[src/rtl/pipe_reg_pkg.sv]
// pipe_reg_pkg: shared definitions for the elastic register pipeline.
//   DEFAULT_WIDTH / DEFAULT_DEPTH : default stage width and stage count
//   clog2()                       : constant width helper for the occupancy count
package pipe_reg_pkg;

  localparam int DEFAULT_WIDTH = 8;
  localparam int DEFAULT_DEPTH = 4;

  // Smallest w with 2**w >= n; used to size a counter that must hold 0..DEPTH.
  function automatic int clog2(input int n);
    int w;
    w = 0;
    while ((1 << w) < n) w++;
    return w;
  endfunction

endpackage

[src/rtl/pipe_reg_if.sv]
// pipe_reg_if: producer-side and consumer-side valid/ready handshake of pipe_reg.
//   in_valid/in_data/in_ready    : producer -> pipe
//   out_valid/out_data/out_ready : pipe -> consumer
// Modports:
//   slave  : the pipe itself (takes in_*, drives out_* and in_ready)
//   master : the environment around the pipe (producer and consumer)
interface pipe_reg_if import pipe_reg_pkg::*; #(
  parameter int WIDTH = DEFAULT_WIDTH
) ();

  logic             in_valid;
  logic [WIDTH-1:0] in_data;
  logic             in_ready;
  logic             out_valid;
  logic [WIDTH-1:0] out_data;
  logic             out_ready;

  modport slave (
    input  in_valid, in_data, out_ready,
    output in_ready, out_valid, out_data
  );

  modport master (
    output in_valid, in_data, out_ready,
    input  in_ready, out_valid, out_data
  );

endinterface

[src/rtl/pipe_stage.sv]
// pipe_stage: one WIDTH-bit register slice with its own valid bit.
//   clk    : rising-edge clock
//   r      : synchronous active-low reset (clears valid and data)
//   i_clr  : synchronous clear of the valid bit (flush)
//   i_load : load i_d and mark the slice valid
//   i_hold : current contents cannot leave this cycle, keep the valid bit
//   i_d    : data to load
//   o_v    : slice holds valid data
//   o_d    : slice data
module pipe_stage import pipe_reg_pkg::*; #(
  parameter int WIDTH = DEFAULT_WIDTH
) (
  input  logic             clk,
  input  logic             r,
  input  logic             i_clr,
  input  logic             i_load,
  input  logic             i_hold,
  input  logic [WIDTH-1:0] i_d,
  output logic             o_v,
  output logic [WIDTH-1:0] o_d
);

  logic             r_v;
  logic [WIDTH-1:0] r_d;

  // NOTE: sequential state uses non-blocking assignments so every stage samples
  // its neighbour's pre-edge value; blocking here would shift data through
  // several stages in one edge depending on evaluation order.
  always_ff @(posedge clk) begin
    if (!r) begin
      r_v <= 1'b0;
      // NOTE: data registers are reset as well so out_data reads 0 after reset,
      // not just the valid bits.
      r_d <= '0;
    end else begin
      if (i_clr) r_v <= 1'b0;
      else       r_v <= i_load | (r_v & i_hold);
      // Data only moves on a load; otherwise it holds, even when the slice empties.
      if (i_load) r_d <= i_d;
    end
  end

  assign o_v = r_v;
  assign o_d = r_d;

endmodule

[src/rtl/pipe_reg.sv]
// pipe_reg: elastic register pipeline of DEPTH stages, WIDTH bits each, with
// valid/ready handshake, bubble collapsing and synchronous flush.
//   clk   : rising-edge clock, sole clock
//   r     : synchronous active-low reset, overrides flush and handshake
//   flush : clears every stage valid bit at the next edge; in_ready is 0 meanwhile
//   bus   : pipe_reg_if slave (in_valid/in_data/in_ready, out_valid/out_data/out_ready)
//   count : registered occupancy 0..DEPTH, present only when PIPE_REG_COUNT_EN is defined
// Optional feature macro: PIPE_REG_COUNT_EN
module pipe_reg import pipe_reg_pkg::*; #(
  parameter int WIDTH = DEFAULT_WIDTH,
  parameter int DEPTH = DEFAULT_DEPTH
) (
  input  logic                          clk,
  input  logic                          r,
  input  logic                          flush,
  pipe_reg_if.slave                     bus
`ifdef PIPE_REG_COUNT_EN
  ,
  output logic [clog2(DEPTH+1)-1:0]     count
`endif
);

  logic [DEPTH-1:0] w_v;         // stage valid bits
  logic [DEPTH-1:0] w_free;      // stage i can accept new data this cycle
  logic [DEPTH-1:0] w_free_nxt;  // successor of stage i can accept (out_ready for the last)
  logic [DEPTH-1:0] w_load;      // stage i loads this edge
  logic [WIDTH-1:0] w_d   [DEPTH];
  logic [WIDTH-1:0] w_din [DEPTH];
  logic             w_accept;

  // Free chain, walked from the output back to the input. A stage is free when
  // it is empty or its own contents can move on. This gives an intentional
  // combinational path out_ready -> in_ready; in_valid never reaches in_ready.
  // NOTE: every output of this block is given a default before the loop, so no
  // bit can keep an old value and no latch is inferred.
  always_comb begin : free_chain
    logic f;
    w_free     = '0;
    w_free_nxt = '0;
    f          = bus.out_ready;
    for (int i = DEPTH - 1; i >= 0; i--) begin
      w_free_nxt[i] = f;
      f             = !w_v[i] || f;
      w_free[i]     = f;
    end
  end

  assign bus.in_ready  = w_free[0] && !flush;
  assign w_accept      = bus.in_valid && bus.in_ready;
  assign bus.out_valid = w_v[DEPTH-1];
  assign bus.out_data  = w_d[DEPTH-1];

  for (genvar g = 0; g < DEPTH; g++) begin : g_stage
    if (g == 0) begin : g_head
      assign w_load[g] = w_accept;
      assign w_din[g]  = bus.in_data;
    end else begin : g_body
      // Predecessor advances into this stage; suppressed during flush so the
      // data registers stay put while everything is being discarded.
      assign w_load[g] = w_v[g-1] && w_free[g] && !flush;
      assign w_din[g]  = w_d[g-1];
    end

    pipe_stage #(.WIDTH(WIDTH)) u_stage (
      .clk    (clk),
      .r      (r),
      .i_clr  (flush),
      .i_load (w_load[g]),
      .i_hold (!w_free_nxt[g]),
      .i_d    (w_din[g]),
      .o_v    (w_v[g]),
      .o_d    (w_d[g])
    );
  end

`ifdef PIPE_REG_COUNT_EN
  localparam int CW = clog2(DEPTH + 1);

  logic          w_emit;
  logic [CW-1:0] r_count;

  assign w_emit = bus.out_valid && bus.out_ready;

  // Accept and emit in the same cycle leave the occupancy unchanged.
  always_ff @(posedge clk) begin
    if (!r)                       r_count <= '0;
    else if (flush)               r_count <= '0;
    else if (w_accept && !w_emit) r_count <= r_count + CW'(1);
    else if (!w_accept && w_emit) r_count <= r_count - CW'(1);
  end

  assign count = r_count;

  a_count_bound : assert property (@(posedge clk) disable iff (!r) r_count <= CW'(DEPTH));
`endif

endmodule

[src/flat_wrapper.sv]
// flat-port wrapper written by rule: the top's interface ports become plain ports
module pipe_reg_flat import pipe_reg_pkg::*;
#(
  parameter int WIDTH = DEFAULT_WIDTH,
  parameter int DEPTH = DEFAULT_DEPTH
)
  (clk, r, flush, bus_in_valid, bus_in_data, bus_out_ready, bus_in_ready, bus_out_valid, bus_out_data);
  pipe_reg_if #(.WIDTH(WIDTH)) bus_i ();
  input  logic clk;
  input  logic r;
  input  logic flush;
  input wire logic [$bits(bus_i.in_valid)-1:0] bus_in_valid;
  input wire logic [$bits(bus_i.in_data)-1:0] bus_in_data;
  input wire logic [$bits(bus_i.out_ready)-1:0] bus_out_ready;
  output wire logic [$bits(bus_i.in_ready)-1:0] bus_in_ready;
  output wire logic [$bits(bus_i.out_valid)-1:0] bus_out_valid;
  output wire logic [$bits(bus_i.out_data)-1:0] bus_out_data;
  assign bus_i.in_valid = bus_in_valid;
  assign bus_i.in_data = bus_in_data;
  assign bus_i.out_ready = bus_out_ready;
  assign bus_in_ready = bus_i.in_ready;
  assign bus_out_valid = bus_i.out_valid;
  assign bus_out_data = bus_i.out_data;
  pipe_reg #(.WIDTH(WIDTH), .DEPTH(DEPTH)) u_core (.clk(clk), .r(r), .flush(flush), .bus(bus_i));
endmodule
[config.mk]
export PLATFORM = ihp-sg13g2
export DESIGN_NAME = pipe_reg_flat
export DESIGN_NICKNAME = d
export VERILOG_FILES = /design/src/rtl/pipe_reg_pkg.sv /design/src/rtl/pipe_reg_if.sv /design/src/rtl/pipe_stage.sv /design/src/rtl/pipe_reg.sv /design/src/flat_wrapper.sv
export SDC_FILE = /design/constraint.sdc
export NUM_CORES = 1
export LEC_CHECK = 0
export ABC_AREA = 1
export BUFFER_PORTS_ARGS = -buffer_cell sg13g2_buf_2
export CAP_MARGIN = 10
export CORE_UTILIZATION = 55
export CTS_CLUSTER_DIAMETER = 30
export DETAILED_ROUTE_END_ITERATION = 12
export PLACE_DENSITY = 0.86
export SLEW_MARGIN = 0
export SYNTH_ARGS = -nofsm -noshare
export SYNTH_HDL_FRONTEND = slang
export SYNTH_HIERARCHICAL = 1
export SYNTH_SLANG_ARGS = --single-unit
[constraint.sdc]
create_clock -name clk -period 1.04 [get_ports clk]
set_input_delay 0.104 -clock clk [delete_from_list [all_inputs] [get_ports clk]]
set_output_delay 0.104 -clock clk [all_outputs]
set_load 0.01 [all_outputs]
==> results of run 1 <==
-- routing by layer --
layer	up-vias	global-route usage, %
Metal5	-	0
Metal4	0	0
Metal3	12	7.37
Metal2	621	14.5
Metal1	886	-
-- cells by family (layout without fill, tap and decap cells) --
group / Yosys count / after routing
compound gates: 4 / 4
buf+inv: 82 / 123
other cells: 4 / 36
simple gates: 145 / 145
flops: 36 / 36
-- registers in the layout (all words and copies together) (netlist names) --
name	flops
u_core/g_stage.u_stage/o_v	4
u_core/g_stage.u_stage/o_d	32
-- worst max path at each step --
stage                                                         from                                             to  slack, ns
after global placement                               bus_out_ready  u_core/g_stage[1].u_stage/o_d[0]$_SDFFE_PN0P_       0.09
after floorplan           u_core/g_stage[3].u_stage/o_v$_SDFF_PP0_  u_core/g_stage[2].u_stage/o_d[3]$_SDFFE_PN0P_       0.09
after detailed placement  u_core/g_stage[3].u_stage/o_v$_SDFF_PP0_  u_core/g_stage[1].u_stage/o_d[7]$_SDFFE_PN0P_       0.02
final                     u_core/g_stage[3].u_stage/o_v$_SDFF_PP0_  u_core/g_stage[2].u_stage/o_d[0]$_SDFFE_PN0P_       0.05
after global routing      u_core/g_stage[3].u_stage/o_v$_SDFF_PP0_                                   bus_in_ready      -0.02
after CTS                 u_core/g_stage[3].u_stage/o_v$_SDFF_PP0_  u_core/g_stage[1].u_stage/o_d[7]$_SDFFE_PN0P_      0.002
-- power by group through the flow --
| stage | sequential (mW) | combinational, mW | clock [mW] |
|---|---|---|---|
| after floorplan | 1.93 | 0.156 | 0 |
| after global placement | 1.93 | 0.172 | 0 |
| after detailed placement | 1.93 | 0.174 | 0 |
| after CTS | 1.91 | 0.176 | 0.671 |
| after global routing | 1.91 | 0.202 | 0.733 |
| final | 1.91 | 0.180 | 0.644 |
-- worst register-to-register path, stage delays in order (launching register included) --
cell and delay (ns):
dfrbpq_1 0.20, nand3_1 0.05, buf_4 0.10, inv_1 0.04, nor3_1 0.14, buf_4 0.18
inv_16 0.04, nand2_2 0.03, nor2b_2 0.09
-- cell type report --
cell class	count	share of cell area, %
flip-flops and latches	36	39.1
multi-input cells	149	31.8
inverters	74	11.6
repair buffers	36	8.29
tie cells	36	5.80
clock buffers	9	2.90
clock inverters	4	0.483
-- per-stage QoR --
step           utilization (%)  total power [mW]  instance area (um2)  hold slack [ns]  instances
3_5_place_dp              61.0              2.11                 4310            0.318        330
5_1_grt                   63.8              2.85                 4510           0.0891        344
2_1_floorplan                -              2.09                 4230            0.219        303
4_1_cts                   63.2              2.76                 4460           0.0867        343
3_3_place_gp              61.0              2.10                 4310            0.316        330
6_report                  63.8              2.74                 4510           0.0975        344
-- layout by cell type, fill, tap and decap left out --
master,n
buf_2,23
nand3_1,1
buf_1,7
nor2_2,1
nor3_1,1
inv_4,1
a21oi_1,4
nand2_2,32
nor2_1,5
inv_16,4
nand2_1,64
buf_4,12
tiehi,36
nand2b_1,4
nor2b_2,32
nor2b_1,1
dfrbpq_1,36
nor3_2,4
inv_1,73
buf_8,3
-- what timing repair did --
action,in CTS,in global routing
setup endpoints to repair,0,31
setup buffers,0,1
gates resized for setup,0,5
==> flow_summary.toml, run 1 <==
[outcome]
status = "finished, final reports clean"

[setup_path]
slowest_stage = "dfrbpq_1"
crit_path_start_kind = "register"
path_cells = "nand3_1 -> buf_4 -> inv_1 -> nor3_1 -> buf_4 -> inv_16 -> nand2_2 -> nor2b_2"
cpMostUsedCell = "buf_4"
required_ns = 1.14
crit_cells = 8
rr_worst_depth = 8
critical-path-top-delay-family = "buffers and inverters"
critical_path.max_fanout = 8
crit_type = "reg2reg"
rrSetupSlack_ns = 0.05
end_kind = "register"
r2r_end = "u_core/g_stage[2].u_stage/o_d[0]$_SDFFE_PN0P_"
slowest_delay_ns = 0.20
regToRegStartpoint = "u_core/g_stage[3].u_stage/o_v$_SDFF_PP0_"
crit_buf_inv = 4
cp.arrival_ns = 1.10

[synth]
synthTopCellsByArea = "dfrbpq_1, nand2_1, nor2b_2, inv_1, nand2_2"
synth-xor-area-share_pct = 0
synthDistinctLibCells = 18
synth_mux_area_share_pct = 0
synth_top_area_cell = "dfrbpq_1"
synthSimpleGateAreaFrac_pct = 34.3
synth_flop_cell = "dfrbpq_1"
netlist_instances = 271
yosys_warnings = 8
synth_comb_area_leader = "simple AND/OR/NAND/NOR gates"
synth_top_area_share_pct = 44.1
syn-cell-area_mm2 = 0.00400
synth_compound_area_share_pct = 0.907
synth_commonest_cells = "inv_1, nand2_1, dfrbpq_1"
yosysMostFrequentCell = "inv_1"
yosysSeqAreaShare_pct = 44.1
synth.avg_cell_area_um2 = 14.8
synth-seq-cells = 36

[clock_network]
ctsHoldBuffers = 0
cts-buffers-inserted = 9
path_clk_slew_ns = 0.04
clockRootBuffer = "buf_4"
cts_max_level = 3
cts_sinks = 36
clk_path_buf_depth = 2
clk_latency_ns = 0.22
tritoncts = "done"

[pwr]
clkPwrFrac_pct = 23.5
peakVddDrop_mv = 6.25
internal_power_mw = 2.32
power_density_mw_per_mm2 = 607
power_switching_mw = 0.419
power_frac_comb_pct = 6.6
switching_share_pct = 15.3
seq_power_share_pct = 69.9
p_leak_nw = 186

[detailed_routing]
drc = 0
dr_wl_metal3_um = 1950
via_per_inst = 4.42
drt_wl_total_um = 4940
dr_total_vias = 1519
drtPass1Iterations = 5
first_iter_violations = 53
wl_metal2_um = 2910
routed.top_layer = "Metal4"
dr_wl_metal4_um = 77
ant_nets = 0
wl_per_cell_um = 14.4

[sta]
slew_viol_final = 0
worst_slew_pin_slew_ns = 0.162
hold_viol = 0
finalSetupTns_ns = 0
setup-violations-final = 0
layout_setup_ws_ns = 0.0476
timing.slew.headroom_pct = 93.5
min_period_ns = 0.992
max_freq_mhz = 1010
fin_worst_skew_ns = 0.00280
fin_crit_sh_pct = 95.4
grt_setup_unrepaired = "yes"
drv_fanout = 0

[floorplan]
die_area_mm2 = 0.0145
core_mm2 = 0.00707
pin_count = 23
die_h_um = 120
dieWidth_um = 120
initial_core_util_pct = 56.7
rows = 22
tap_cells = 0

[placement]
dp.final_hpwl_um = 3790
dp_slack_ns = 0.0155
place.gp.congestion = 0.478
io_buffer_count = 22

[run]
drv_cap = 0

[grt]
grt_use_total_pct = 5.25
grt_max_degree = 9
antenna_found_initial = 0
grt_overflow_total = 0
grt_pass1_wl_um = 8400
first_global_vias = 1552

[layout]
layout-drive-gt1-share_pct = 32.6
fin_nets = 355
antenna_cells = 0
multiInputGateArea_mm2 = 0.00143
regArea_mm2 = 0.00176
nFillCells = 370
syn_to_final_growth_pct = 12.6

[min_path]
min_from = "r"
holdPathEnd = "u_core/g_stage[2].u_stage/o_d[5]$_SDFFE_PN0P_"
hold_class = "in2reg"
min_delay_path_depth = 3
No activity file was read; power rests on OpenSTA's default activity.
==> run 2, diff against run 1 <==
--- a/config.mk
+++ b/config.mk
@@ -13,3 +13,3 @@
 export DETAILED_ROUTE_END_ITERATION = 12
-export PLACE_DENSITY = 0.86
+export PLACE_DENSITY = 0.89
 export SLEW_MARGIN = 0
@@ -17,3 +17,2 @@
 export SYNTH_HDL_FRONTEND = slang
-export SYNTH_HIERARCHICAL = 1
 export SYNTH_SLANG_ARGS = --single-unit
==> constraint.sdc (replaced) <==
create_clock -name clk -period 1.04 [get_ports clk]
set_input_delay 0.26 -clock clk [delete_from_list [all_inputs] [get_ports clk]]
set_output_delay 0.26 -clock clk [all_outputs]
set_load 0.01 [all_outputs]
==> run 2 against run 1 <==
Net effect:
- the run now ends with negative setup slack unresolved
- global-route usage grew 0.73 points
- flip-flop and latch count is the same
- combinational power decreased by 22%
- final cell count fell by 20%
- largest power group unchanged
==> flow_summary.toml, run 2 <==
[synth]
syn-cell-area_mm2 = 0.00307
synth-seq-cells = 36
synth_top_area_cell = "dfrbpq_1"
synthTopCellsByArea = "dfrbpq_1, a21oi_1, inv_1, o21ai_1, nand2b_2"
synth.avg_cell_area_um2 = 16.7
synth_commonest_cells = "dfrbpq_1, inv_1, a21oi_1"
synth_top_area_share_pct = 57.5
yosysSeqAreaShare_pct = 57.5
yosys_warnings = 1
synthDistinctLibCells = 18
synth_flop_cell = "dfrbpq_1"
netlist_instances = 184
yosysMostFrequentCell = "dfrbpq_1"

[clock_network]
path_clk_slew_ns = 0.04
cts-buffers-inserted = 9
clk_latency_ns = 0.22
clk_path_buf_depth = 2
ctsHoldBuffers = 0
cts_sinks = 36
cts_max_level = 3
clockRootBuffer = "buf_4"
tritoncts = "done"

[placement]
io_buffer_count = 22
place_area_mm2 = 0.00355
place.gp.congestion = 0.504
dp.final_hpwl_um = 3570
dp.cells = 250
dp_slack_ns = -0.0368

[sta]
layout_setup_ws_ns = -0.0488
worst_slew_pin_slew_ns = 0.239
slew_viol_final = 0
finalSetupTns_ns = -0.0587
timing.slew.headroom_pct = 90.5
hold_viol = 0
drv_fanout = 0
setup-violations-final = 2
fin_crit_sh_pct = 105
fin_hold_ws_ns = 0.248
fin_worst_skew_ns = 0.00334
max_freq_mhz = 918
grt_setup_unrepaired = "yes"
min_period_ns = 1.09

[detailed_routing]
routed.top_layer = "Metal4"
dr_wl_metal4_um = 116
dr_total_vias = 1356
wl_per_cell_um = 17.6
via_per_inst = 4.91
dr_wl_metal3_um = 1870
ant_nets = 0
drt_wl_total_um = 4850
first_iter_violations = 66
drtPass1Iterations = 4
drc = 0
wl_metal2_um = 2860

[floorplan]
dieWidth_um = 110
rows = 19
initial_core_util_pct = 57.4
tap_cells = 0
core_mm2 = 0.00534
die_h_um = 110
die_area_mm2 = 0.0120
pin_count = 23

[layout]
postLayoutCoreUtil_pct = 73.7
layout-drive-gt1-share_pct = 27.2
layout_commonest_cell = "tiehi"
final_cell_mix = "tiehi, inv_1, dfrbpq_1, buf_2, buf_1"
syn_to_final_growth_pct = 28.4
antenna_cells = 0
nFillCells = 252
fin_area_mm2 = 0.00394
final_cells = 276
largest_reg_flops = 32
fin_nets = 287

[outcome]
violations = "negative setup slack"
status = "complete, but fails checks"

[setup_path]
critical_path.max_fanout = 2
crit_path_start_kind = "register"
end_kind = "output pin"
crit_type = "reg2out"
cp.arrival_ns = 0.83
required_ns = 0.78

[pwr]
power_mw = 2.70
peakVddDrop_mv = 5.46
power_density_mw_per_mm2 = 685
p_leak_nw = 109

[grt]
grt_max_degree = 9
grt_pass1_wl_um = 7920
grt_use_total_pct = 5.98
grt_overflow_total = 0
first_global_vias = 1347
antenna_found_initial = 0

[run]
drv_cap = 0

[min_path]
hold_class = "in2reg"
-- run 2: changes by cell type after synthesis, moves of 7 or more --
| cell | before | now |
|---|---|---|
| inv_1 | 69 | 31 |
| nor2b_1 | 1 | 8 |
| o21ai_1 | 0 | 16 |
| nor2_1 | 5 | 16 |
| nand2_2 | 32 | 0 |
| a21oi_1 | 4 | 21 |
| nand4_1 | 0 | 9 |
| nor2b_2 | 32 | 0 |
| nand2b_2 | 0 | 8 |
| nand2_1 | 64 | 10 |
-- run 2: final cells by class --
type,count,area (um2),share of cell area (%)
Timing Repair Buffer,56,530,13.5
Inverter,33,187,4.75
Clock inverter,4,21.8,0.553
Clock buffer,9,131,3.32
Tie cell,36,261,6.64
Sequential cell,36,1770,44.8
Multi-Input combinational cell,102,1040,26.5
-- run 2: worst paths after layout --
path	slack [ns]	from	to	cells past startpoint
setup / recovery	-0.05	u_core.g_stage[3].u_stage.o_v$_SDFF_PP0_	bus_in_ready	6
hold / removal	0.25	r	u_core.g_stage[0].u_stage.o_d[3]$_SDFFE_PN0P_	3
setup reg to reg	0	u_core.g_stage[3].u_stage.o_v$_SDFF_PP0_	u_core.g_stage[1].u_stage.o_d[2]$_SDFFE_PN0P_	9
hold reg to reg	0.29	u_core.g_stage[3].u_stage.o_d[5]$_SDFFE_PN0P_	u_core.g_stage[3].u_stage.o_d[5]$_SDFFE_PN0P_	2
-- run 2: what timing repair did --
item,in CTS,in global routing
pin swaps,1,9
resized for setup,0,27
setup buffers,3,11
endpoints found under the setup margin,1,28
-- run 2: cells by family after synthesis --
| logic type | Yosys count | synth area share (%) |
|---|---|---|
| DFF | 36 | 57.5 |
| buffers and inverters | 45 | 11.6 |
| other | 1 | 0.237 |
| AOI/OAI and AO/OA | 37 | 10.9 |
| and+or+nand+nor | 65 | 19.7 |
-- run 2: where the power goes --
group	internal [mW]	switching, mW	total [mW]
Combinational	0.0652	0.0760	0.141
Sequential	1.91	0.0109	1.92
Clock	0.328	0.311	0.639
-- run 2: worst max-delay path: stages, from the launching register on --
cell      delay, ns
dfrbpq_1       0.19
inv_2          0.03
nor2_2         0.06
nand3_1        0.11
inv_1          0.08
a21oi_2        0.06
buf_2          0.09
-- run 2: per-layer routing --
metal,track usage (%),up-vias
Metal1,-,761
Metal2,16.7,572
Metal3,8.35,23
Metal4,0,0
Metal5,0,-
==> run 3, diff against run 2 <==
Settings changed: CELL_PAD_IN_SITES_DETAIL_PLACEMENT set to 1, CELL_PAD_IN_SITES_GLOBAL_PLACEMENT set to 1, CORE_UTILIZATION 55 to 45, PLACE_DENSITY 0.89 to 0.9.
==> run 3 against run 2 <==
Net effect:
- the run still ends with negative setup slack unresolved
- register-to-register slack barely moved
- die area is 15% higher
- setup slack gained 0.023 ns
- utilization down 15 points
- routed wire length rose by 6.9%
- global-route usage down 0.84 points
- first-iteration DRC count increased by 39%
- non-clock buffer count decreased by 9
- critical endpoint unchanged
- largest power group unchanged
- highest routed layer unchanged
==> flow_summary.toml, run 3 (synthesized netlist as in run 2, its figures left out) <==
[outcome]
status = "complete, but fails checks"
violations = "negative setup slack"

[min_path]
min_from = "r"
holdPathEnd = "u_core.g_stage[3].u_stage.o_d[1]$_SDFFE_PN0P_"
min_delay_path_depth = 3
hold_class = "in2reg"

[pwr]
p_leak_nw = 160
peakVddDrop_mv = 5.32
power_density_mw_per_mm2 = 712

[detailed_routing]
dr_total_vias = 1318
ant_nets = 0
wl_per_cell_um = 19.4
drt_wl_total_um = 5180
drc = 0
drtPass1Iterations = 4
first_iter_violations = 92
via_per_inst = 4.94

[clock_network]
cts_sinks = 36
clk_latency_ns = 0.22
path_clk_slew_ns = 0.04
clockRootBuffer = "buf_4"
tritoncts = "done"
cts_max_level = 3
cts-buffers-inserted = 9
clk_path_buf_depth = 2

[setup_path]
slowest_stage = "dfrbpq_2"
slowest_delay_ns = 0.19
critical-path-top-delay-family = "flip-flops"
r2r_end = "u_core.g_stage[1].u_stage.o_d[1]$_SDFFE_PN0P_"
crit_type = "reg2out"
end_kind = "output pin"
crit_path_start_kind = "register"
path_cells = "inv_2 -> nor2_2 -> nand3_1 -> inv_1 -> a21oi_2 -> buf_2"
rr_worst_depth = 9
cp.arrival_ns = 0.81
regToRegStartpoint = "u_core.g_stage[3].u_stage.o_v$_SDFF_PP0_"
rrSetupSlack_ns = 0
required_ns = 0.78
crit_buf_inv = 3
critical_path.max_fanout = 3

[floorplan]
tap_cells = 0
initial_core_util_pct = 47.1
core_mm2 = 0.00652
pin_count = 23
die_h_um = 118
rows = 21
die_area_mm2 = 0.0138
dieWidth_um = 118

[sta]
hold_viol = 0
fin_crit_sh_pct = 102
layout_setup_ws_ns = -0.0257
fin_worst_skew_ns = 0.00813
timing.slew.headroom_pct = 93.3
grt_setup_unrepaired = "yes"
drv_fanout = 0
slew_viol_final = 0
min_period_ns = 1.07
setup-violations-final = 2
max_freq_mhz = 938
worst_slew_pin_slew_ns = 0.168

[grt]
antenna_found_initial = 0
grt_max_degree = 9
grt_use_total_pct = 5.14
grt_overflow_total = 0
first_global_vias = 1343
grt_pass1_wl_um = 7780

[layout]
antenna_cells = 0
syn_to_final_growth_pct = 23.8
final_cell_mix = "tiehi, inv_1, dfrbpq_1, buf_2, a21oi_1"
fin_area_mm2 = 0.00380
largest_reg_flops = 32
layout-drive-gt1-share_pct = 21.0
layout_commonest_cell = "tiehi"
final_cells = 267
fin_nets = 278

[placement]
place.gp.congestion = 0.475
dp.final_hpwl_um = 3590
io_buffer_count = 22
dp.cells = 246
place_area_mm2 = 0.00353

[run]
drv_cap = 0
-- run 3: per-layer routing --
| layer | vias up | routed length, um | track usage (%) |
|---|---|---|---|
| Metal3 | 20 | 1870 | 7.41 |
| Metal5 | - | 0 | 0 |
| Metal1 | 740 | - | - |
| Metal2 | 558 | 3200 | 14.0 |
| Metal4 | 0 | 107 | 0 |
-- run 3: through the flow --
stage | util, % | hold WS (ns) | total power, mW | setup WS, ns | TNS, ns
finish | 58.3 | 0.250 | 2.70 | -0.0257 | -0.0276
global route | 58.3 | 0.257 | 2.80 | -0.121 | -1.23
CTS | 57.1 | 0.242 | 2.71 | -0.0328 | -0.0328
detailed placement | 54.2 | 0.279 | 2.07 | -0.0719 | -0.442
global placement | 54.2 | 0.274 | 2.06 | 0.00244 | 0
floorplan | - | 0.267 | 2.03 | 0.142 | 0
-- run 3: timing repair --
item | in CTS | in global routing
hold buffers | 0 | 0
endpoints found under the setup margin | 1 | 20
hold endpoints to repair | 0 | 0
setup buffers | 5 | 3
resized for setup | 0 | 7
pin swaps | 1 | 1
-- run 3: layout make-up --
type                    instances  area, um2
clock inverters                 4       21.8
clock buffers                   9        131
inverters                      33        183
multi-input cells             102        953
tie cells                      36        261
fillers                       455       2720
flip-flops and latches         36       1770
repair buffers                 47        481
-- run 3: report_power, final --
| part | switching, mW | total [mW] | internal [mW] |
|---|---|---|---|
| registers | 0.0101 | 1.92 | 1.91 |
| logic | 0.0754 | 0.137 | 0.0613 |
| clock network | 0.321 | 0.649 | 0.328 |
-- run 3: worst max-delay path by stage --
stage               depth (start not counted)  slack (ns)                                startpoint                                             to
floorplan                                   7        0.14                             bus_out_ready  u_core.g_stage[0].u_stage.o_d[0]$_SDFFE_PN0P_
global placement                            8       0.002                             bus_out_ready  u_core.g_stage[0].u_stage.o_d[1]$_SDFFE_PN0P_
detailed placement                          8       -0.07                             bus_out_ready  u_core.g_stage[0].u_stage.o_d[3]$_SDFFE_PN0P_
CTS                                         6       -0.03  u_core.g_stage[3].u_stage.o_v$_SDFF_PP0_                                   bus_in_ready
global route                                9       -0.12  u_core.g_stage[3].u_stage.o_v$_SDFF_PP0_  u_core.g_stage[1].u_stage.o_d[5]$_SDFFE_PN0P_
finish                                      6       -0.03  u_core.g_stage[3].u_stage.o_v$_SDFF_PP0_                                   bus_in_ready
-- run 3: worst min-delay path, cell delays in order --
cell	delay (ns)
buf_2	0.09
o21ai_1	0.05
a21oi_1	0.03
